This design was run with a modified .lib file in place of the original IHP SG13G2 PDK's. Gate delays, capacitances and power were changed (see the excerpt below), so these are not the results of the original IHP SG13G2. The PDK's .lef, .gds and wire RC files are unchanged.

**src/rtl/decode_stage.sv**
```systemverilog
// decode_stage: RV32 decode of one pc/instruction per cycle into a DEPTH-entry FIFO,
// with an explicit illegal flag, a saturating illegal counter and synchronous flush.
package tartaruga_pkg;
  typedef logic [31:0] bus32_t;
  typedef logic [31:0] instruction_t;
  typedef logic [4:0] reg_addr_t;
  localparam logic [6:0] OP_ALU_I = 7'b0010011;
  localparam logic [6:0] OP_ALU = 7'b0110011;
  localparam logic [6:0] OP_LUI = 7'b0110111;
  localparam logic [6:0] OP_AUIPC = 7'b0010111;
  localparam logic [6:0] OP_LOAD = 7'b0000011;
  localparam logic [6:0] OP_STORE = 7'b0100011;
  localparam logic [6:0] F7_ALU_NORMAL = 7'b0000000;
  localparam logic [6:0] F7_ALU_MODIFIED = 7'b0100000;
  localparam logic [2:0] F3_ADD_SUB = 3'b000;
  localparam logic [2:0] F3_SLL = 3'b001;
  localparam logic [2:0] F3_SRL_SRA = 3'b101;
  typedef enum logic [3:0] {
    ALU_ADD, ALU_SUB, ALU_SLL, ALU_SLT, ALU_SLTU, ALU_XOR, ALU_SRL, ALU_SRA, ALU_OR, ALU_AND
  } alu_op_t;
  typedef enum logic {SRC1_RS1, SRC1_PC} src1_t;
  typedef enum logic {SRC2_RS2, SRC2_IMM} src2_t;
  typedef enum logic {WB_ALU, WB_MEM} wb_t;
  typedef struct packed {
    bus32_t pc;
    instruction_t instr;
    reg_addr_t addr_rs1;
    reg_addr_t addr_rs2;
    reg_addr_t addr_rd;
    logic write_enable;
    src1_t src1;
    src2_t src2;
    alu_op_t alu_op;
    wb_t alu_or_mem;
    logic store_to_mem;
  } instr_data_t;
endpackage

module decode_stage import tartaruga_pkg::*; #(
  parameter int DEPTH = 2,
  parameter bit MEM_EN = 1'b1,
  parameter int CNT_W = 16
) (
  input  logic             clk_i,
  input  logic             rstn_i,
  input  logic             flush_i,
  input  logic             valid_i,
  output logic             ready_o,
  input  bus32_t           pc_i,
  input  instruction_t     instr_i,
  output logic             valid_o,
  input  logic             ready_i,
  output instr_data_t      instr_decoded_o,
  output logic             illegal_o,
  output logic [CNT_W-1:0] illegal_cnt_o
);
  localparam int AW = $clog2(DEPTH);
  localparam int CW = AW + 1;

  function automatic alu_op_t base_op(input logic [2:0] f);
    case (f)
      3'b000: return ALU_ADD;
      3'b001: return ALU_SLL;
      3'b010: return ALU_SLT;
      3'b011: return ALU_SLTU;
      3'b100: return ALU_XOR;
      3'b101: return ALU_SRL;
      3'b110: return ALU_OR;
      default: return ALU_AND;
    endcase
  endfunction

  logic [6:0] op, f7;
  logic [2:0] f3;
  logic ill;
  instr_data_t raw, nop, dec;

  assign op = instr_i[6:0];
  assign f3 = instr_i[14:12];
  assign f7 = instr_i[31:25];

  always_comb begin
    raw = '0;
    raw.pc = pc_i;
    raw.instr = instr_i;
    raw.addr_rs1 = instr_i[19:15];
    raw.addr_rs2 = instr_i[24:20];
    raw.addr_rd = instr_i[11:7];
    raw.alu_op = base_op(f3);
    ill = 1'b0;
    case (op)
      OP_ALU_I: begin
        raw.write_enable = 1'b1;
        raw.src2 = SRC2_IMM;
        if (f3 == F3_SLL) ill = f7 != F7_ALU_NORMAL;
        if (f3 == F3_SRL_SRA) begin
          ill = f7 != F7_ALU_NORMAL && f7 != F7_ALU_MODIFIED;
          raw.alu_op = f7 == F7_ALU_MODIFIED ? ALU_SRA : ALU_SRL;
        end
      end
      OP_ALU: begin
        raw.write_enable = 1'b1;
        if (f7 == F7_ALU_MODIFIED) begin
          ill = f3 != F3_ADD_SUB && f3 != F3_SRL_SRA;
          raw.alu_op = f3 == F3_ADD_SUB ? ALU_SUB : ALU_SRA;
        end else ill = f7 != F7_ALU_NORMAL;
      end
      OP_LUI: begin
        raw.write_enable = 1'b1;
        raw.addr_rs1 = '0;
        raw.src2 = SRC2_IMM;
        raw.alu_op = ALU_ADD;
      end
      OP_AUIPC: begin
        raw.write_enable = 1'b1;
        raw.src1 = SRC1_PC;
        raw.src2 = SRC2_IMM;
        raw.alu_op = ALU_ADD;
      end
      OP_LOAD: begin
        raw.write_enable = 1'b1;
        raw.src2 = SRC2_IMM;
        raw.alu_op = ALU_ADD;
        raw.alu_or_mem = WB_MEM;
        ill = !MEM_EN || f3 inside {3'b011, 3'b110, 3'b111};
      end
      OP_STORE: begin
        raw.src2 = SRC2_IMM;
        raw.alu_op = ALU_ADD;
        raw.store_to_mem = 1'b1;
        raw.addr_rd = '0;
        ill = !MEM_EN || f3[2] || f3 == 3'b011;
      end
      default: ill = 1'b1;
    endcase
  end

  // illegal encodings collapse to a NOP that still carries pc/instr for trap handling
  always_comb begin
    nop = '0;
    nop.pc = pc_i;
    nop.instr = instr_i;
  end

  assign dec = ill ? nop : raw;

  instr_data_t mem_q [DEPTH];
  logic ill_mem_q [DEPTH];
  logic [AW-1:0] rd_q, rd_d, wr_q, wr_d;
  logic [CW-1:0] cnt_q, cnt_d;
  logic [CNT_W-1:0] icnt_q, icnt_d;
  logic push, pop;

  assign ready_o = cnt_q < CW'(DEPTH);
  assign valid_o = cnt_q != '0;
  assign push = valid_i && ready_o && !flush_i;
  assign pop = valid_o && ready_i && !flush_i;

  always_comb begin
    wr_d = flush_i ? '0 : wr_q + AW'(push);
    rd_d = flush_i ? '0 : rd_q + AW'(pop);
    cnt_d = flush_i ? '0 : cnt_q + CW'(push) - CW'(pop);
    icnt_d = push && ill && !(&icnt_q) ? icnt_q + 1'b1 : icnt_q;
  end

  always_ff @(posedge clk_i or negedge rstn_i) begin
    if (!rstn_i) begin
      rd_q <= '0;
      wr_q <= '0;
      cnt_q <= '0;
      icnt_q <= '0;
    end else begin
      rd_q <= rd_d;
      wr_q <= wr_d;
      cnt_q <= cnt_d;
      icnt_q <= icnt_d;
    end
  end

  // payload needs no reset: it is only visible through the count-gated outputs
  always_ff @(posedge clk_i) begin
    if (push) begin
      mem_q[wr_q] <= dec;
      ill_mem_q[wr_q] <= ill;
    end
  end

  assign instr_decoded_o = valid_o ? mem_q[rd_q] : '0;
  assign illegal_o = valid_o && ill_mem_q[rd_q];
  assign illegal_cnt_o = icnt_q;
endmodule

```
**config.mk**
```make
export PLATFORM = ihp-sg13g2
export DESIGN_NAME = decode_stage
export DESIGN_NICKNAME = d
export VERILOG_FILES = /design/src/rtl/decode_stage.sv
export SDC_FILE = /design/constraint.sdc
export NUM_CORES = 1
export LEC_CHECK = 0
export ABC_CLOCK_PERIOD_IN_PS = 900
export BUFFER_PORTS_ARGS = -buffer_cell sg13g2_buf_2
export CORE_MARGIN = 24
export CORE_UTILIZATION = 50
export DETAILED_ROUTE_END_ITERATION = 10
export HOLD_SLACK_MARGIN = 0.06
export LIB_FILES = /design/modified/sg13g2_stdcell_typ_1p20V_25C.lib
export PLACE_DENSITY_LB_ADDON = 0.25
export SLEW_MARGIN = 25
export SYNTH_ARGS = -nofsm -noshare
export SYNTH_HDL_FRONTEND = slang
export SYNTH_SLANG_ARGS = --single-unit
```
**constraint.sdc**
```tcl
create_clock -name clk_i -period 0.9 [get_ports clk_i]
set_input_delay 0 -clock clk_i [delete_from_list [all_inputs] [get_ports clk_i]]
set_output_delay 0 -clock clk_i [all_outputs]
set_load 0.01 [all_outputs]
```
**ihp-sg13g2_excerpts/config.mk**
```make
# From ihp-sg13g2/config.mk (excerpt)
# A value set with ?= is a default, which the design's own settings replace.
export DONT_USE_CELLS += \
sg13g2_lgcp_1 \
sg13g2_sighold \
sg13g2_slgcp_1 \
sg13g2_dfrbp_2
export IO_PLACER_V ?= Metal2
export IO_PLACER_H ?= Metal3
export CORE_MARGIN ?= 17.5
export PLACE_DENSITY ?= 0.65
export MIN_ROUTING_LAYER    ?= Metal2
export MAX_ROUTING_LAYER    ?= Metal5
```
**ihp-sg13g2_excerpts/tech.lef**
```lef
# From ihp-sg13g2/lef/sg13g2_tech.lef (excerpt)
LAYER Metal2
  TYPE ROUTING ;
  DIRECTION VERTICAL ;
  PITCH 0.48 ;
  WIDTH 0.20 ;
END Metal2
LAYER Metal3
  TYPE ROUTING ;
  DIRECTION HORIZONTAL ;
  PITCH 0.42 ;
  WIDTH 0.20 ;
END Metal3
LAYER Metal4
  TYPE ROUTING ;
  DIRECTION VERTICAL ;
  PITCH 0.48 ;
  WIDTH 0.20 ;
END Metal4
LAYER Metal5
  TYPE ROUTING ;
  DIRECTION HORIZONTAL ;
  PITCH 0.42 ;
  WIDTH 0.20 ;
END Metal5
# From ihp-sg13g2/lef/sg13g2_stdcell.lef (excerpt)
SITE CoreSite
  CLASS CORE ;
  SIZE 0.48 BY 3.78 ;
END CoreSite
```
**ihp-sg13g2_excerpts/setRC.tcl**
```tcl
# From ihp-sg13g2/setRC.tcl (excerpt)
# kohm/um and pF/um, for estimates until the routed wires are extracted.
set_layer_rc -layer Metal2 -resistance 2.53519E-03 -capacitance 1.69121E-04
set_layer_rc -layer Metal3 -resistance 1.54329E-03 -capacitance 1.82832E-04
set_layer_rc -layer Metal4 -resistance 6.31424E-04 -capacitance 1.66454E-04
set_layer_rc -layer Metal5 -resistance 6.84051E-04 -capacitance 8.57431E-05
set_wire_rc -signal -resistance 2.07259E-03 -capacitance 1.73072E-04
set_wire_rc -clock -resistance 2.48603E-03 -capacitance 1.44812E-04
```
**ihp-sg13g2_excerpts/modified/cells.lib**
```liberty
/* Modified .lib (not the original IHP SG13G2 values) */
/* Excerpt of the modified library that the flow read. It holds, for a selection of cell families,
   the type with the most instances after synthesis of run 1. It also covers part of the worst setup
   path after layout of run 1. Some of that path's arcs have their delay table, with only the index
   points near the path's slews and loads. Of an arc's conditions, only those that set its delay on
   the path are kept. Further tables are examples, with their first few index points only.
   Everything else is left out. */
/* /design/modified/sg13g2_stdcell_typ_1p20V_25C.lib (modified) */
library (sg13g2_stdcell_typ_1p20V_25C) {
  delay_model : table_lookup;
  capacitive_load_unit (1,pf);
  leakage_power_unit : "1pW";
  time_unit : "1ns";
  voltage_unit : "1V";
  input_threshold_pct_fall : 50;
  input_threshold_pct_rise : 50;
  nom_voltage : 1.2;
  output_threshold_pct_fall : 50;
  output_threshold_pct_rise : 50;
  slew_lower_threshold_pct_fall : 20;
  slew_lower_threshold_pct_rise : 20;
  slew_upper_threshold_pct_fall : 80;
  slew_upper_threshold_pct_rise : 80;
  power_lut_template (POWER_7x7ds1) {
    variable_1 : input_transition_time;
    variable_2 : total_output_net_capacitance;
  }
  lu_table_template (TIMING_DELAY_7x7ds1) {
    variable_1 : input_net_transition;
    variable_2 : total_output_net_capacitance;
  }
  power_lut_template (passive_POWER_7x1ds1) {
    variable_1 : input_transition_time;
  }
  cell (sg13g2_a21oi_1) {
    area : 9.072;
    cell_leakage_power : 49.2251;
    pin (Y) {
      direction : "output";
      function : "!((A1*A2)+B1)";
      timing () {
        related_pin : "A1";
        timing_sense : negative_unate;
        timing_type : combinational;
        cell_rise (TIMING_DELAY_7x7ds1) {
          index_1 ("0.0186, 0.0966, 0.174");
          index_2 ("0.001, 0.0234, 0.039");
          values ( \
            "0.0314298, 0.119731, 0.180053", \
            "0.048674, 0.141479, 0.202085", \
            "0.0581135, 0.159763, 0.22114" \
          );
        }
      }
    }
    pin (A1) {
      direction : "input";
      capacitance : 0.00352629;
    }
    pin (A2) {
      direction : "input";
      capacitance : 0.0035679;
    }
    pin (B1) {
      direction : "input";
      capacitance : 0.0033676;
    }
  }
  cell (sg13g2_and3_2) {
    area : 12.7008;
    pin (X) {
      direction : "output";
      function : "(A*B*C)";
      timing () {
        related_pin : "A";
        timing_sense : positive_unate;
        timing_type : combinational;
        cell_rise (TIMING_DELAY_7x7ds1) {
          index_1 ("0.0186, 0.0966, 0.174");
          index_2 ("0.001, 0.0468");
          values ( \
            "0.106456, 0.190607", \
            "0.139352, 0.224136", \
            "0.165442, 0.251711" \
          );
        }
      }
    }
    pin (A) {
      direction : "input";
      capacitance : 0.00273327;
    }
    pin (B) {
      direction : "input";
      capacitance : 0.00270064;
    }
    pin (C) {
      direction : "input";
      capacitance : 0.00270479;
    }
  }
  cell (sg13g2_and4_1) {
    area : 14.5152;
    cell_leakage_power : 65.3209;
    pin (X) {
      direction : "output";
      function : "(A*B*C*D)";
    }
    pin (A) {
      direction : "input";
      capacitance : 0.00253565;
    }
    pin (B) {
      direction : "input";
      capacitance : 0.0026705;
    }
    pin (C) {
      direction : "input";
      capacitance : 0.00266557;
    }
    pin (D) {
      direction : "input";
      capacitance : 0.00267409;
    }
  }
  cell (sg13g2_buf_1) {
    area : 7.2576;
    cell_leakage_power : 65.087;
    pin (X) {
      direction : "output";
      function : "A";
    }
    pin (A) {
      direction : "input";
      capacitance : 0.00244446;
    }
  }
  cell (sg13g2_buf_4) {
    area : 14.5152;
    pin (X) {
      direction : "output";
      function : "A";
      timing () {
        related_pin : "A";
        timing_sense : positive_unate;
        timing_type : combinational;
        cell_rise (TIMING_DELAY_7x7ds1) {
          index_1 ("0.0966, 0.174");
          index_2 ("0.001, 0.0936");
          values ( \
            "0.0877984, 0.147696", \
            "0.110814, 0.172641" \
          );
        }
      }
    }
    pin (A) {
      direction : "input";
      capacitance : 0.00399832;
    }
  }
  cell (sg13g2_dfrbpq_1) {
    area : 48.9888;
    cell_leakage_power : 321.625;
    pin (Q) {
      direction : "output";
      function : "IQ";
      timing () {
        related_pin : "CLK";
        timing_sense : non_unate;
        timing_type : rising_edge;
        cell_rise (TIMING_DELAY_7x7ds1) {
          index_1 ("0.0186, 0.0966, 0.174");
          index_2 ("0.001, 0.0234, 0.039");
          values ( \
            "0.0890978, 0.126287, 0.150977", \
            "0.110513, 0.14803, 0.172786", \
            "0.125145, 0.162593, 0.187342" \
          );
        }
      }
    }
    pin (CLK) {
      direction : "input";
      capacitance : 0.00232653;
      internal_power () {
        rise_power (passive_POWER_7x1ds1) {
          index_1 ("0.0186, 0.0966");
          values ( \
            "0.00729089, 0.00703593" \
          );
        }
      }
    }
    pin (D) {
      direction : "input";
      capacitance : 0.00119248;
    }
    pin (RESET_B) {
      direction : "input";
      capacitance : 0.00427279;
    }
    ff (IQ,IQN) {
      clear : "RESET_B'";
      clocked_on : "CLK";
      next_state : "D";
    }
  }
  cell (sg13g2_inv_1) {
    area : 5.4432;
    cell_leakage_power : 24.5712;
    pin (Y) {
      direction : "output";
      function : "!(A)";
      timing () {
        related_pin : "A";
        timing_sense : negative_unate;
        timing_type : combinational;
        cell_rise (TIMING_DELAY_7x7ds1) {
          index_1 ("0.0186, 0.0966, 0.174");
          index_2 ("0.001, 0.0234, 0.039");
          values ( \
            "0.0172743, 0.0713134, 0.107635", \
            "0.0334601, 0.106998, 0.144767", \
            "0.0415458, 0.135265, 0.177439" \
          );
        }
      }
    }
    pin (A) {
      direction : "input";
      capacitance : 0.00223661;
    }
  }
  cell (sg13g2_mux2_1) {
    area : 18.144;
    cell_leakage_power : 187.218;
    pin (X) {
      direction : "output";
      function : "(!S*A0)+(S*A1)";
      timing () {
        related_pin : "A0";
        timing_sense : positive_unate;
        timing_type : combinational;
        cell_rise (TIMING_DELAY_7x7ds1) {
          index_1 ("0.0186, 0.0966, 0.174");
          index_2 ("0.001, 0.0234, 0.039");
          values ( \
            "0.0466575, 0.0883638, 0.114579", \
            "0.0676308, 0.109534, 0.135806", \
            "0.081903, 0.124333, 0.15069" \
          );
        }
      }
      internal_power () {
        related_pin : "S";
        rise_power (POWER_7x7ds1) {
          index_1 ("0.0186, 0.0966");
          index_2 ("0.001, 0.0234, 0.039");
          values ( \
            "0.008986, 0.0093628, 0.00939002", \
            "0.00889558, 0.00925326, 0.00931108" \
          );
        }
      }
    }
    pin (A0) {
      direction : "input";
      capacitance : 0.00308641;
    }
    pin (A1) {
      direction : "input";
      capacitance : 0.00320192;
    }
    pin (S) {
      direction : "input";
      capacitance : 0.00560584;
    }
  }
  cell (sg13g2_nand2_1) {
    area : 7.2576;
    cell_leakage_power : 50.3723;
    pin (Y) {
      direction : "output";
      function : "!(A*B)";
      internal_power () {
        related_pin : "B";
        rise_power (POWER_7x7ds1) {
          index_1 ("0.0186, 0.0966");
          index_2 ("0.001, 0.0234");
          values ( \
            "0.00120843, 0.00129983", \
            "0.00111393, 0.0012155" \
          );
        }
      }
    }
    pin (A) {
      direction : "input";
      capacitance : 0.00222217;
    }
    pin (B) {
      direction : "input";
      capacitance : 0.00229315;
    }
  }
  cell (sg13g2_nand2_2) {
    area : 10.8864;
    pin (Y) {
      direction : "output";
      function : "!(A*B)";
      timing () {
        related_pin : "A";
        timing_sense : negative_unate;
        timing_type : combinational;
        cell_fall (TIMING_DELAY_7x7ds1) {
          index_1 ("0.0186, 0.0966");
          index_2 ("0.001, 0.0468, 0.078");
          values ( \
            "0.0149899, 0.069383, 0.105292", \
            "0.0262787, 0.0917379, 0.128083" \
          );
        }
      }
    }
    pin (A) {
      direction : "input";
      capacitance : 0.00430555;
    }
    pin (B) {
      direction : "input";
      capacitance : 0.00439911;
    }
  }
  cell (sg13g2_nor2_1) {
    area : 7.2576;
    cell_leakage_power : 69.6557;
    pin (Y) {
      direction : "output";
      function : "!(A+B)";
    }
    pin (A) {
      direction : "input";
      capacitance : 0.00325353;
    }
    pin (B) {
      direction : "input";
      capacitance : 0.00312339;
    }
  }
  cell (sg13g2_nor4_2) {
    area : 21.7728;
    pin (Y) {
      direction : "output";
      function : "!(A+B+C+D)";
      timing () {
        related_pin : "C";
        timing_sense : negative_unate;
        timing_type : combinational;
        cell_rise (TIMING_DELAY_7x7ds1) {
          index_1 ("0.0186, 0.0966");
          index_2 ("0.001, 0.0468");
          values ( \
            "0.0558087, 0.223569", \
            "0.0702506, 0.239504" \
          );
        }
      }
    }
    pin (A) {
      direction : "input";
      capacitance : 0.006162;
    }
    pin (B) {
      direction : "input";
      capacitance : 0.00611736;
    }
    pin (C) {
      direction : "input";
      capacitance : 0.0060691;
    }
    pin (D) {
      direction : "input";
      capacitance : 0.00592135;
    }
  }
  cell (sg13g2_o21ai_1) {
    area : 9.072;
    cell_leakage_power : 51.9224;
    pin (Y) {
      direction : "output";
      function : "!((A1+A2)*B1)";
      timing () {
        related_pin : "B1";
        timing_sense : negative_unate;
        timing_type : combinational;
        when : "(!A1 * A2)";
        cell_fall (TIMING_DELAY_7x7ds1) {
          index_1 ("0.0186, 0.0966");
          index_2 ("0.001, 0.0234");
          values ( \
            "0.0238154, 0.0978284", \
            "0.0400286, 0.128626" \
          );
        }
      }
    }
    pin (A1) {
      direction : "input";
      capacitance : 0.0028321;
    }
    pin (A2) {
      direction : "input";
      capacitance : 0.0028061;
    }
    pin (B1) {
      direction : "input";
      capacitance : 0.00269609;
    }
  }
  cell (sg13g2_or2_1) {
    area : 9.072;
    cell_leakage_power : 52.8517;
    pin (X) {
      direction : "output";
      function : "(A+B)";
      timing () {
        related_pin : "A";
        timing_sense : positive_unate;
        timing_type : combinational;
        cell_rise (TIMING_DELAY_7x7ds1) {
          index_1 ("0.0186, 0.0966");
          index_2 ("0.001, 0.0234");
          values ( \
            "0.0360747, 0.0782982", \
            "0.0598595, 0.102418" \
          );
        }
      }
    }
    pin (A) {
      direction : "input";
      capacitance : 0.00259219;
    }
    pin (B) {
      direction : "input";
      capacitance : 0.00241198;
    }
  }
  cell (sg13g2_tiehi) {
    area : 7.2576;
    cell_leakage_power : 23.2264;
    pin (L_HI) {
      direction : "output";
      function : "1";
    }
  }
  cell (sg13g2_xor2_1) {
    area : 14.5152;
    cell_leakage_power : 149.702;
    pin (X) {
      direction : "output";
      function : "(A^B)";
      timing () {
        related_pin : "A";
        timing_sense : non_unate;
        timing_type : combinational;
        cell_rise (TIMING_DELAY_7x7ds1) {
          index_1 ("0.0186, 0.0966");
          index_2 ("0.001, 0.0234");
          values ( \
            "0.0440446, 0.143", \
            "0.0655047, 0.167825" \
          );
        }
      }
    }
    pin (A) {
      direction : "input";
      capacitance : 0.00517074;
    }
    pin (B) {
      direction : "input";
      capacitance : 0.00462205;
    }
  }
}
```
(results with the modified .lib)
The excerpt's cells in the synthesized netlist of run 1
{"cell_type": "dfrbpq_1", "n": 198, "area_um2": 9699.8}
{"cell_type": "nand2_1", "n": 168, "area_um2": 1219.3}
{"cell_type": "mux2_1", "n": 118, "area_um2": 2141.0}
{"cell_type": "a21oi_1", "n": 92, "area_um2": 834.6}
{"cell_type": "o21ai_1", "n": 70, "area_um2": 635.0}
{"cell_type": "buf_1", "n": 44, "area_um2": 319.3}
{"cell_type": "inv_1", "n": 22, "area_um2": 119.8}
{"cell_type": "nor2_1", "n": 12, "area_um2": 87.1}
{"cell_type": "xor2_1", "n": 11, "area_um2": 159.7}
{"cell_type": "and4_1", "n": 5, "area_um2": 72.6}
{"cell_type": "nor4_2", "n": 4, "area_um2": 87.1}
{"cell_type": "buf_4", "n": 4, "area_um2": 58.1}
{"cell_type": "and3_2", "n": 1, "area_um2": 12.7}
{"cell_type": "nand2_2", "n": 1, "area_um2": 10.9}
{"cell_type": "or2_1", "n": 1, "area_um2": 9.1}
{"cell_type": "tiehi", "n": 1, "area_um2": 7.3}
{"cell_type": "types not in the excerpt (19)", "n": 187, "area_um2": 1944.9}
{"cell_type": "total", "n": 939, "area_um2": 17418.1}

Slew, load and delay along the final worst setup path of run 1
Extracted parasitics: loads include the wires, and delays are computed at the effective capacitance, not at the whole load.
{"block": "layout_path_start", "path_kind": "input port to flip-flop", "port_arrival_ns": 0.0000}
{"cell_type": "dlygate4sd3_1", "arc": "A -> X", "edge_in_out": "fall -> fall", "input_wire_delay_ns": 0.0000, "input_slew_ns": 0.0001, "load_pF": 0.0036, "cell_delay_ns": 0.2789}
{"cell_type": "buf_2", "arc": "A -> X", "edge_in_out": "fall -> fall", "input_wire_delay_ns": 0.0000, "input_slew_ns": 0.0300, "load_pF": 0.0168, "cell_delay_ns": 0.0682}
{"cell_type": "nor2_2", "arc": "A -> Y", "edge_in_out": "fall -> rise", "input_wire_delay_ns": 0.0002, "input_slew_ns": 0.0295, "load_pF": 0.0239, "cell_delay_ns": 0.0681}
{"cell_type": "and3_2", "arc": "A -> X", "edge_in_out": "rise -> rise", "input_wire_delay_ns": 0.0004, "input_slew_ns": 0.0688, "load_pF": 0.0152, "cell_delay_ns": 0.1538}
{"cell_type": "o21ai_1", "arc": "B1 -> Y", "edge_in_out": "rise -> fall", "input_wire_delay_ns": 0.0001, "input_slew_ns": 0.0528, "load_pF": 0.0100, "cell_delay_ns": 0.0632}
{"cell_type": "nor4_2", "arc": "C -> Y", "edge_in_out": "fall -> rise", "input_wire_delay_ns": 0.0002, "input_slew_ns": 0.0603, "load_pF": 0.0176, "cell_delay_ns": 0.1247}
{"cell_type": "buf_4", "arc": "A -> X", "edge_in_out": "rise -> rise", "input_wire_delay_ns": 0.0001, "input_slew_ns": 0.1231, "load_pF": 0.0328, "cell_delay_ns": 0.1162}
{"cell_type": "nand2_2", "arc": "A -> Y", "edge_in_out": "rise -> fall", "input_wire_delay_ns": 0.0006, "input_slew_ns": 0.0399, "load_pF": 0.0210, "cell_delay_ns": 0.0430}
{"cell_type": "buf_1", "arc": "A -> X", "edge_in_out": "fall -> fall", "input_wire_delay_ns": 0.0003, "input_slew_ns": 0.0404, "load_pF": 0.0115, "cell_delay_ns": 0.0685}
{"cell_type": "o21ai_1", "arc": "A1 -> Y", "edge_in_out": "fall -> rise", "input_wire_delay_ns": 0.0001, "input_slew_ns": 0.0347, "load_pF": 0.0048, "cell_delay_ns": 0.0776}
{"block": "layout_capture", "arrival_ns": 1.0642, "required_time_ns": 1.1130, "slack_ns": 0.0488}

(results with the modified .lib)
==> results of run 1 <==
## Yosys cell counts
cell type	count	area share, %
dfrbpq_1	198	56
nand2_1	168	7.0
mux2_1	118	12
nand2b_1	93	4.8
a21oi_1	92	4.8
o21ai_1	70	3.6
buf_1	44	1.8
inv_1	22	0.69
buf_2	21	1.1
nand3_1	15	0.78
nor2_1	12	0.50
xor2_1	11	0.92
nor3_1	8	0.42
nand4_1	7	0.44
xnor2_1	7	0.58
buf_8	6	0.81
and2_1	5	0.26
and4_1	5	0.42
nor4_1	5	0.31
buf_4	4	0.33
nor3_2	4	0.38
nor4_2	4	0.50
a22oi_1	3	0.19
nor2b_2	3	0.22
a21o_1	2	0.15
nand3b_1	2	0.15
nor2b_1	2	0.10
a221oi_1	1	0.083
and3_2	1	0.073
buf_16	1	0.26
inv_2	1	0.042
nand2_2	1	0.063
nor2_2	1	0.063
or2_1	1	0.052
tiehi	1	0.042
## layer usage
layer | GRT usage (%) | vias to the layer above | part of all wire [%]
Metal5 | 0 | - | 0.0082
Metal4 | 0.135 | 2 | 2.0
Metal3 | 13.9 | 111 | 43
Metal2 | 22.2 | 3545 | 55
Metal1 | - | 4189 | -
## cells by family after synthesis
logic type / synth area share (%)
AO/OA/AOI/OAI: 8.85
XOR/XNOR: 1.50
buffers and inverters: 5.06
flip-flops: 55.7
multiplexers: 12.3
other: 0.0417
AND/OR/NAND/NOR: 16.6
## worst max-delay path: cells and delay by family
family / cells / cell delay (ps)
buffers and inverters: 4 / 540
and+or+nand+nor: 4 / 380
AOI/OAI and AO/OA: 2 / 140
## sequential cells by signal, indices dropped and copies added, names as in the netlist
register	flops
illegal_cnt_o	16
wr_q	1
cnt_q	2
mem_q	176
ill_mem_q	2
rd_q	1
## worst min path at each step
stage,start,to,slack (ps),cells after the start
detailed placement,instr_i[10],mem_q[1][34],120,3
floorplan,rstn_i,cnt_q[0],60,0
global route,pc_i[18],mem_q[0][74],90,3
CTS,instr_i[27],mem_q[0][51],-170,2
finish,instr_i[10],mem_q[1][34],120,4
global placement,flush_i,cnt_q[1],120,2
## what timing repair did
item	in CTS	in global routing
resized for setup	13	53
hold buffers	70	3
setup buffers	0	7
pin swaps	0	7
hold endpoints to repair	206	6
endpoints found under the setup margin	59	97
cloned	0	0
## area by class of cell
cell class              count  area [sq um]
inverters                  23           127
repair buffers            376          4150
fillers                  1536         10100
tie cells                 178          1290
clock buffers              55          1550
multi-input cells         641          6910
flip-flops and latches    198          9700
## stage by stage
| step | hold WS [ps] | setup TNS [ps] | setup WS, ps | cell area, sq um | utilization (%) |
|---|---|---|---|---|---|
| finish | 119 | 0 | 48.8 | 23700 | 70.2 |
| floorplan | 55.3 | 0 | 90.6 | 18700 | - |
| detailed placement | 119 | -13.6 | -9.93 | 20700 | 61.1 |
| global placement | 119 | 0 | 20.1 | 20700 | 61.1 |
| global route | 88.8 | -104 | -21.1 | 23700 | 70.2 |
| CTS | -170 | -3.85 | -3.76 | 23400 | 69.2 |
## power by group through the flow
stage | clock (mW) | combinational (mW) | sequential [mW]
floorplan | 0 | 1.84 | 9.93
global placement | 0 | 2.71 | 10.1
detailed placement | 0 | 2.79 | 10.1
CTS | 5.89 | 2.96 | 10.1
global route | 6.26 | 3.39 | 10.2
finish | 5.81 | 3.03 | 10.1
==> metrics.csv, run 1 <==
metric,value,unit
drt_iter0_markers,432,
layout-drive-gt1-share,21.3,%
yosysWarnings,1,
globalplace.congestion,0.533,
worst_path_max_delay_cell,dlygate4sd3_1,
clkSinkCount,198,
grt_max_degree,17,
num_antenna_cells,0,
antenna_found_initial,0,
switching_power,4.77,mW
r2r_start,illegal_cnt_o[11],
p_comb_share,16.0,%
netlist_area,0.0174,sq mm
hpwl,27800,microns
avgViaCountPerCell,5.33,
hold_viol_final,0,
synthToLayoutAreaGrowth,36.2,%
crit_path_start,instr_i[3],
ff2ff_setup_slack,50,ps
outcome,"finished, violations left",
grtUsageTotal,8.85,%
cp_common_cell,o21ai_1,
swShare,25.2,%
finalClockSkew,5.99,ps
cts_buffer_depth,3,
gr-total-overflow,0,
power_frac_clock,30.7,%
coreArea,0.0338,sq mm
slew_violations,0,
slew_headroom,91.3,%
port_buffers,175,
reg2reg_to,illegal_cnt_o[2],
cts-root-buf,buf_8,
firstDrtPassIters,5,
synth-seq-cells,198,
vdd_drop_max,8.46,mV
cts_tree,built,
fin_crit_sh,94.6,%
maxCapViolCount,0,
metal3_length,15900,microns
clk_latency,290,ps
die_area,0.0551,sq mm
wirelength,36800,microns
cp_data_required_time,1110,ps
crit_fanout,6,
cellPowerDensity,797,mW/mm^2
wl_metal2,20100,microns
total_power,18.9,mW
wl_metal4,748,microns
cts_buffers,49,
setup_viol,0,
p_int,14.2,mW
period_minus_slack,851,ps
setup.worst_path.start_class,input port,
drv_fanout,1,
dp.cells,1337,
max_stage_delay,280,ps
num_io_pins,176,
critical_path.cell_chain,dlygate4sd3_1 -> buf_2 -> nor2_2 -> and3_2 -> o21ai_1 -> nor4_2 -> buf_4 -> nand2_2 -> buf_1 -> o21ai_1,
hold_class,input port to flop,
tap_cells,0,
worst_slew_pin_slew,218,ps
clk_pin_slew,20,ps
syn_inst,939,
yosysSeqAreaShare,55.7,%
final_common_cell,buf_2,
drc,0,
first_global_vias,8300,
rsz0062_at_grt,true,
seq_power_share,53.3,%
crit_end,mem_q[1][12],
critPathKind,input port to flop,
cp_data_arrival_time,1060,ps
drtAntennaViolNets,0,
die_h,235,microns
syn_avg_cell_area,18.5,sq um
rr_worst_depth,7,
grt_pass1_wl,56300,microns
final_cell_mix,"200 x buf_2, 197 x dfrbpq_1, 178 x tiehi",
nets,1536,
fmax,1.17,GHz
routedWlPerCell,25.0,microns
die_x,235,microns
power.leakage,393,nW
row_count,48,
num_vias,7847,
violations,fanout limit,
fin_cells,1471,
synth_cell_types,35,
endpoint_kind,flop,
initial_core_util,51.5,%
ctsHtreeMaxLevel,5,
Note: power is estimated with default switching activity, not from simulation.
==> inputs of run 2 (changes only) <==
- PLACE_DENSITY: not set -> 0.74
- PLACE_DENSITY_LB_ADDON: 0.25 -> not set
(results with the modified .lib)
==> run 2 against run 1 <==
The flow still finishes with violations (fanout limit); largest cell class unchanged; hold slack worse by 21 ps; largest power group unchanged; fmax down 4.8%; global-route usage up 0.18 points; combinational power about the same; flip-flop and latch count unchanged; core utilization about the same.
==> metrics.csv, run 2 (synthesis results as in run 1) <==
metric,value,unit,change
drtAntennaViolNets,0,,unchanged
num_vias,7801,,"was 7,847"
row_count,48,,unchanged
place_ws,-32.2,ps,was -9.93 ps
die_area,0.0551,sq mm,unchanged
drc,0,,unchanged
cp_data_required_time,1110,ps,about the same
r2r_start,illegal_cnt_o[9],,was illegal_cnt_o[11]
hold_viol_final,0,,unchanged
cts_buffers,49,,unchanged
antenna_found_initial,0,,unchanged
period_minus_slack,894,ps,was 851 ps
port_buffers,175,,unchanged
clk_pin_slew,20,ps,about the same
first_global_vias,8345,,"was 8,300"
vdd_drop_max,23.4,mV,was 8.46 mV
finalClockSkew,3.16,ps,was 5.99 ps
synthToLayoutAreaGrowth,36.3,%,was 36.2%
n_fill_cell,1509,,"was 1,536"
endpoint_kind,flop,,unchanged
hold_class,input port to flop,,unchanged
ctsHtreeMaxLevel,5,,unchanged
initial_core_util,51.5,%,unchanged
routedWlPerCell,25.2,microns,was 25.0 microns
die_h,235,microns,unchanged
cts-root-buf,buf_8,,unchanged
cp_data_arrival_time,1110,ps,was 1060 ps
violations,fanout limit,,unchanged
tap_cells,0,,unchanged
outcome,"finished, violations left",,unchanged
critPathKind,input port to flop,,unchanged
wirelength,37000,microns,"was 36,800 microns"
crit_fanout,7,,was 6
hold_start,instr_i[28],,was instr_i[10]
grt_max_degree,17,,unchanged
grt_pass1_wl,57200,microns,"was 56,300 microns"
layout-drive-gt1-share,21.6,%,was 21.3%
avgViaCountPerCell,5.32,,was 5.33
coreArea,0.0338,sq mm,unchanged
power.leakage,398,nW,was 393 nW
maxCapViolCount,0,,unchanged
slew_headroom,92.5,%,was 91.3%
setup.worst_path.start_class,input port,,unchanged
fin_crit_sh,99.4,%,was 94.6%
num_io_pins,176,,unchanged
setup_viol,0,,unchanged
total_power,18.9,mW,about the same
ff2ff_setup_slack,50,ps,about the same
cts_tree,built,,unchanged
wl_metal2,20500,microns,"was 20,100 microns"
gr-total-overflow,0,,unchanged
drv_fanout,1,,unchanged
crit_path_start,instr_i[3],,unchanged
clkSinkCount,198,,unchanged
metal3_length,15500,microns,"was 15,900 microns"
final_common_cell,buf_2,,unchanged
drt_iter0_markers,390,,was 432
wl_metal4,895,microns,was 748 microns
worst_slew_pin_slew,187,ps,was 218 ps
num_antenna_cells,0,,unchanged
final_cell_mix,"204 x buf_2, 197 x dfrbpq_1, 178 x tiehi",,"was 200 x buf_2, 197 x dfrbpq_1, 178 x tiehi"
grtUsageTotal,9.02,%,was 8.85%
nets,1530,,"was 1,536"
cts_buffer_depth,3,,unchanged
firstDrtPassIters,4,,was 5
clk_latency,290,ps,about the same
regMostFlops,mem_q,,unchanged
fin_ws,5.67,ps,was 48.8 ps
slew_violations,0,,unchanged
fmax,1.12,GHz,was 1.17 GHz
hpwl,28100,microns,"was 27,800 microns"
globalplace.congestion,0.552,,was 0.533
largest_reg_flops,176,,unchanged
die_x,235,microns,unchanged
cellPowerDensity,797,mW/mm^2,about the same
routed.top_layer,Metal4,,was Metal5
[run 2: cell types whose count changed in the layout (fill, tap and decap cells not counted), sizes merged]
cell	delta
buf	-5
dlygate4sd3	-1
[run 2: area by class of cell]
cell class / count / area [sq um] / share of cell area [%]
clock buffers: 55 / 1550 / 6.52
multi-input cells: 641 / 6870 / 29.0
repair buffers: 370 / 4190 / 17.7
flip-flops and latches: 198 / 9700 / 40.9
tie cells: 178 / 1290 / 5.44
inverters: 23 / 127 / 0.535
[run 2: path summary, 6_finish.rpt]
path                                      to  depth (start not counted)
setup / recovery                mem_q[1][23]                         10
hold / removal                   mem_q[0][2]                          7
setup reg to reg            illegal_cnt_o[6]                          7
hold reg to reg                  mem_q[1][9]                          2
max in group asynchronous   illegal_cnt_o[3]                          3
min in group asynchronous  illegal_cnt_o[14]                          2
[run 2: metal layers]
| layer | GRT usage [%] | vias up |
|---|---|---|
| Metal2 | 23.2 | 3506 |
| Metal4 | 0.302 | 0 |
| Metal1 | - | 4184 |
| Metal3 | 13.7 | 111 |
| Metal5 | 0 | - |
[run 2: worst max-delay path, stage by stage]
cell	delay, ps
dlygate4sd3_1	290
buf_2	70
nor2_2	60
and3_2	150
o21ai_1	60
nor4_2	150
buf_8	100
buf_2	70
nand3_1	70
o21ai_1	90
[run 2: what timing repair did]
item	4_1_cts	5_1_grt
endpoints found under the hold margin	206	0
pin swaps	0	5
resized for setup	13	42
setup buffers	0	6
endpoints found under the setup margin	73	79
hold buffers	72	0
[run 2: stage by stage]
step                area [sq um]  TNS (ps)  utilization, %  hold slack [ps]  instances
CTS                        23500         0            69.5             67.4       1459
global route               23700     -67.2            70.2             84.1       1465
global placement           20700         0            61.4              116       1332
floorplan                  18700         0               -             55.3       1116
finish                     23700         0            70.2             97.5       1465
detailed placement         20700      -320            61.4              119       1332
[run 2: report_power, final]
part,internal [mW],total [mW],switching [mW]
registers,9.45,10.1,0.622
logic,1.51,3.04,1.52
clock network,3.20,5.81,2.61
==> inputs of run 3 (changes only) <==
- ABC_CLOCK_PERIOD_IN_PS: 900 -> not set
- clock period: 0.9 -> 1.2 ns (I/O delays scaled with it)
(results with the modified .lib)
==> run 3 against run 2 <==
The run still ends with fanout limit unresolved; register-to-register slack improved by 80 ps; flip-flop and latch count unchanged; sequential power decreased by 25%; hold slack better by 13 ps; via count shrank 0.74%; core utilization decreased by 1.3 points; design area down 1.9%; combinational power down 28%; wire length decreased by 0.70%; clock power shrank 25%.
==> metrics.csv, run 3 (synthesis results as in run 1) <==
metric,value,unit,change
outcome,"finished, violations left",,unchanged
violations,fanout limit,,unchanged
largest_reg_flops,176,,unchanged
critical_path.cell_chain,dlygate4sd3_1 -> buf_2 -> nor4_2 -> and2_1 -> a221oi_1 -> nor4_2 -> buf_2 -> nand2_2 -> dlygate4sd3_1 -> o21ai_1,,was dlygate4sd3_1 -> buf_2 -> nor2_2 -> and3_2 -> o21ai_1 -> nor4_2 -> buf_8 -> buf_2 -> nand3_1 -> o21ai_1
final_cell_mix,"198 x dfrbpq_1, 197 x buf_2, 178 x tiehi",,"was 204 x buf_2, 197 x dfrbpq_1, 178 x tiehi"
cts-root-buf,buf_8,,unchanged
globalplace.congestion,0.545,,was 0.552
finalClockSkew,5.52,ps,was 3.16 ps
layout-drive-gt1-share,18.7,%,was 21.6%
first_global_vias,8370,,"was 8,345"
die_area,0.0551,sq mm,unchanged
firstDrtPassIters,4,,unchanged
synthToLayoutAreaGrowth,33.7,%,was 36.3%
wl_metal4,493,microns,was 895 microns
row_count,48,,unchanged
die_x,235,microns,unchanged
num_antenna_cells,0,,unchanged
place_area,0.0205,sq mm,was 0.0207 sq mm
slew_violations,0,,unchanged
endpoint_kind,flop,,unchanged
avgViaCountPerCell,5.33,,was 5.32
rsz0062_at_grt,false,,
cp_data_arrival_time,1370,ps,was 1110 ps
hpwl,27400,microns,"was 28,100 microns"
n_fill_cell,1544,,"was 1,509"
fin_ws,45.8,ps,was 5.67 ps
tap_cells,0,,unchanged
place_ws,184,ps,was -32.2 ps
reg2reg_to,mem_q[1][13],,was illegal_cnt_o[6]
max_stage_delay,330,ps,was 290 ps
metal3_length,15600,microns,"was 15,500 microns"
die_h,235,microns,unchanged
crit_end,mem_q[1][9],,was mem_q[1][23]
cts_buffer_depth,3,,unchanged
num_vias,7743,,"was 7,801"
rr_worst_depth,8,,was 7
setup.worst_path.start_class,input port,,unchanged
maxCapViolCount,0,,unchanged
wirelength,36700,microns,"was 37,000 microns"
cts_buffers,49,,unchanged
hold_class,input port to flop,,unchanged
hold_slack,110,ps,was 97.5 ps
period_minus_slack,1150,ps,
grtUsageTotal,8.87,%,was 9.02%
fmax,0.866,GHz,
setup_viol,0,,unchanged
antenna_found_initial,0,,unchanged
num_io_pins,176,,unchanged
cp.depth,10,,unchanged
clkSinkCount,198,,unchanged
fin_setup_tns,0,ps,unchanged
worst_slew_pin_slew,384,ps,was 187 ps
cts_tree,built,,unchanged
worst_path_max_delay_cell,dlygate4sd3_1,,unchanged
regMostFlops,mem_q,,unchanged
port_buffers,175,,unchanged
hold_viol_final,0,,unchanged
path_buf_inv,4,,unchanged
drt_iter0_markers,363,,was 390
crit_fanout,4,,was 7
critPathKind,input port to flop,,unchanged
crit_path_start,instr_i[31],,was instr_i[3]
cellPowerDensity,606,mW/mm^2,was 797 mW/mm^2
vdd_drop_max,7.33,mV,was 23.4 mV
ctsHtreeMaxLevel,5,,unchanged
coreArea,0.0338,sq mm,unchanged
clk_pin_slew,20,ps,about the same
final_common_cell,dfrbpq_1,,was buf_2
initial_core_util,51.5,%,unchanged
drv_fanout,1,,unchanged
ff2ff_setup_slack,130,ps,was 50 ps
wl_metal2,20700,microns,"was 20,500 microns"
fin_area,0.0233,sq mm,was 0.0237 sq mm
fin_crit_sh,96.2,%,
gr-total-overflow,0,,unchanged
total_power,14.1,mW,was 18.9 mW
drc,0,,unchanged
clk_latency,290,ps,about the same
slew_headroom,84.7,%,was 92.5%
grt_max_degree,17,,unchanged
routedWlPerCell,25.3,microns,was 25.2 microns
grt_pass1_wl,56500,microns,"was 57,200 microns"
r2r_start,cnt_q[1],,was illegal_cnt_o[9]
cp_data_required_time,1410,ps,was 1110 ps
drtAntennaViolNets,0,,unchanged
crit_family,buffers and inverters,,unchanged
nets,1517,,"was 1,530"
power.leakage,399,nW,was 398 nW
## run 3: changes by cell type in the layout (fill, tap and decap cells not counted), moves of 2 or more
cell,change
a21oi_2,-7
buf_4,-14
nor2_2,-2
dlygate4sd3_1,+6
buf_1,+18
a21oi_1,+7
buf_2,-7
buf_8,-15
nor2_1,+2
## run 3: tightest hold or removal path, stage by stage
cell and delay, ps:
dlygate4sd3_1 270, buf_2 80, nor2_1 20
## run 3: final cells by class
| type | count | area, sq um | area share [%] |
|---|---|---|---|
| inverter | 23 | 127 | 0.546 |
| timing repair buffer | 357 | 3780 | 16.3 |
| tie | 178 | 1290 | 5.55 |
| multi-input combinational | 641 | 6830 | 29.3 |
| sequential | 198 | 9700 | 41.7 |
| clock buffer | 55 | 1550 | 6.65 |
## run 3: metal layers
metal,GRT usage [%],share of wire [%],vias up
Metal2,22.9,56,3507
Metal3,13.6,42,86
Metal5,0,0,-
Metal4,0,1.3,0
Metal1,-,-,4150
## run 3: how the worst min path moves through the flow
stage / startpoint / end / slack, ps / depth (start not counted)
CTS: instr_i[12] / mem_q[0][2] / 80 / 6
finish: flush_i / wr_q / 110 / 3
global route: pc_i[11] / mem_q[0][67] / 80 / 3
detailed placement: instr_i[9] / mem_q[1][33] / 120 / 3
floorplan: rstn_i / cnt_q[0] / 60 / 0
global placement: instr_i[9] / mem_q[1][33] / 120 / 3
## run 3: report_power, final
part           internal, mW  total (mW)  switching, mW
logic                  1.08        2.19           1.11
clock network          2.40        4.36           1.96
registers              7.09        7.57          0.476
## run 3: per-stage QoR
step,util [%],std cells
floorplan,-,1116
global placement,60.5,1318
detailed placement,60.5,1318
CTS,68.8,1450
global route,68.9,1452
finish,68.9,1452
## run 3: what timing repair did
item	CTS	global route
hold endpoints to repair	196	0
hold buffers	77	0
setup endpoints to repair	0	5
gates resized for setup	0	1
setup buffers	0	2
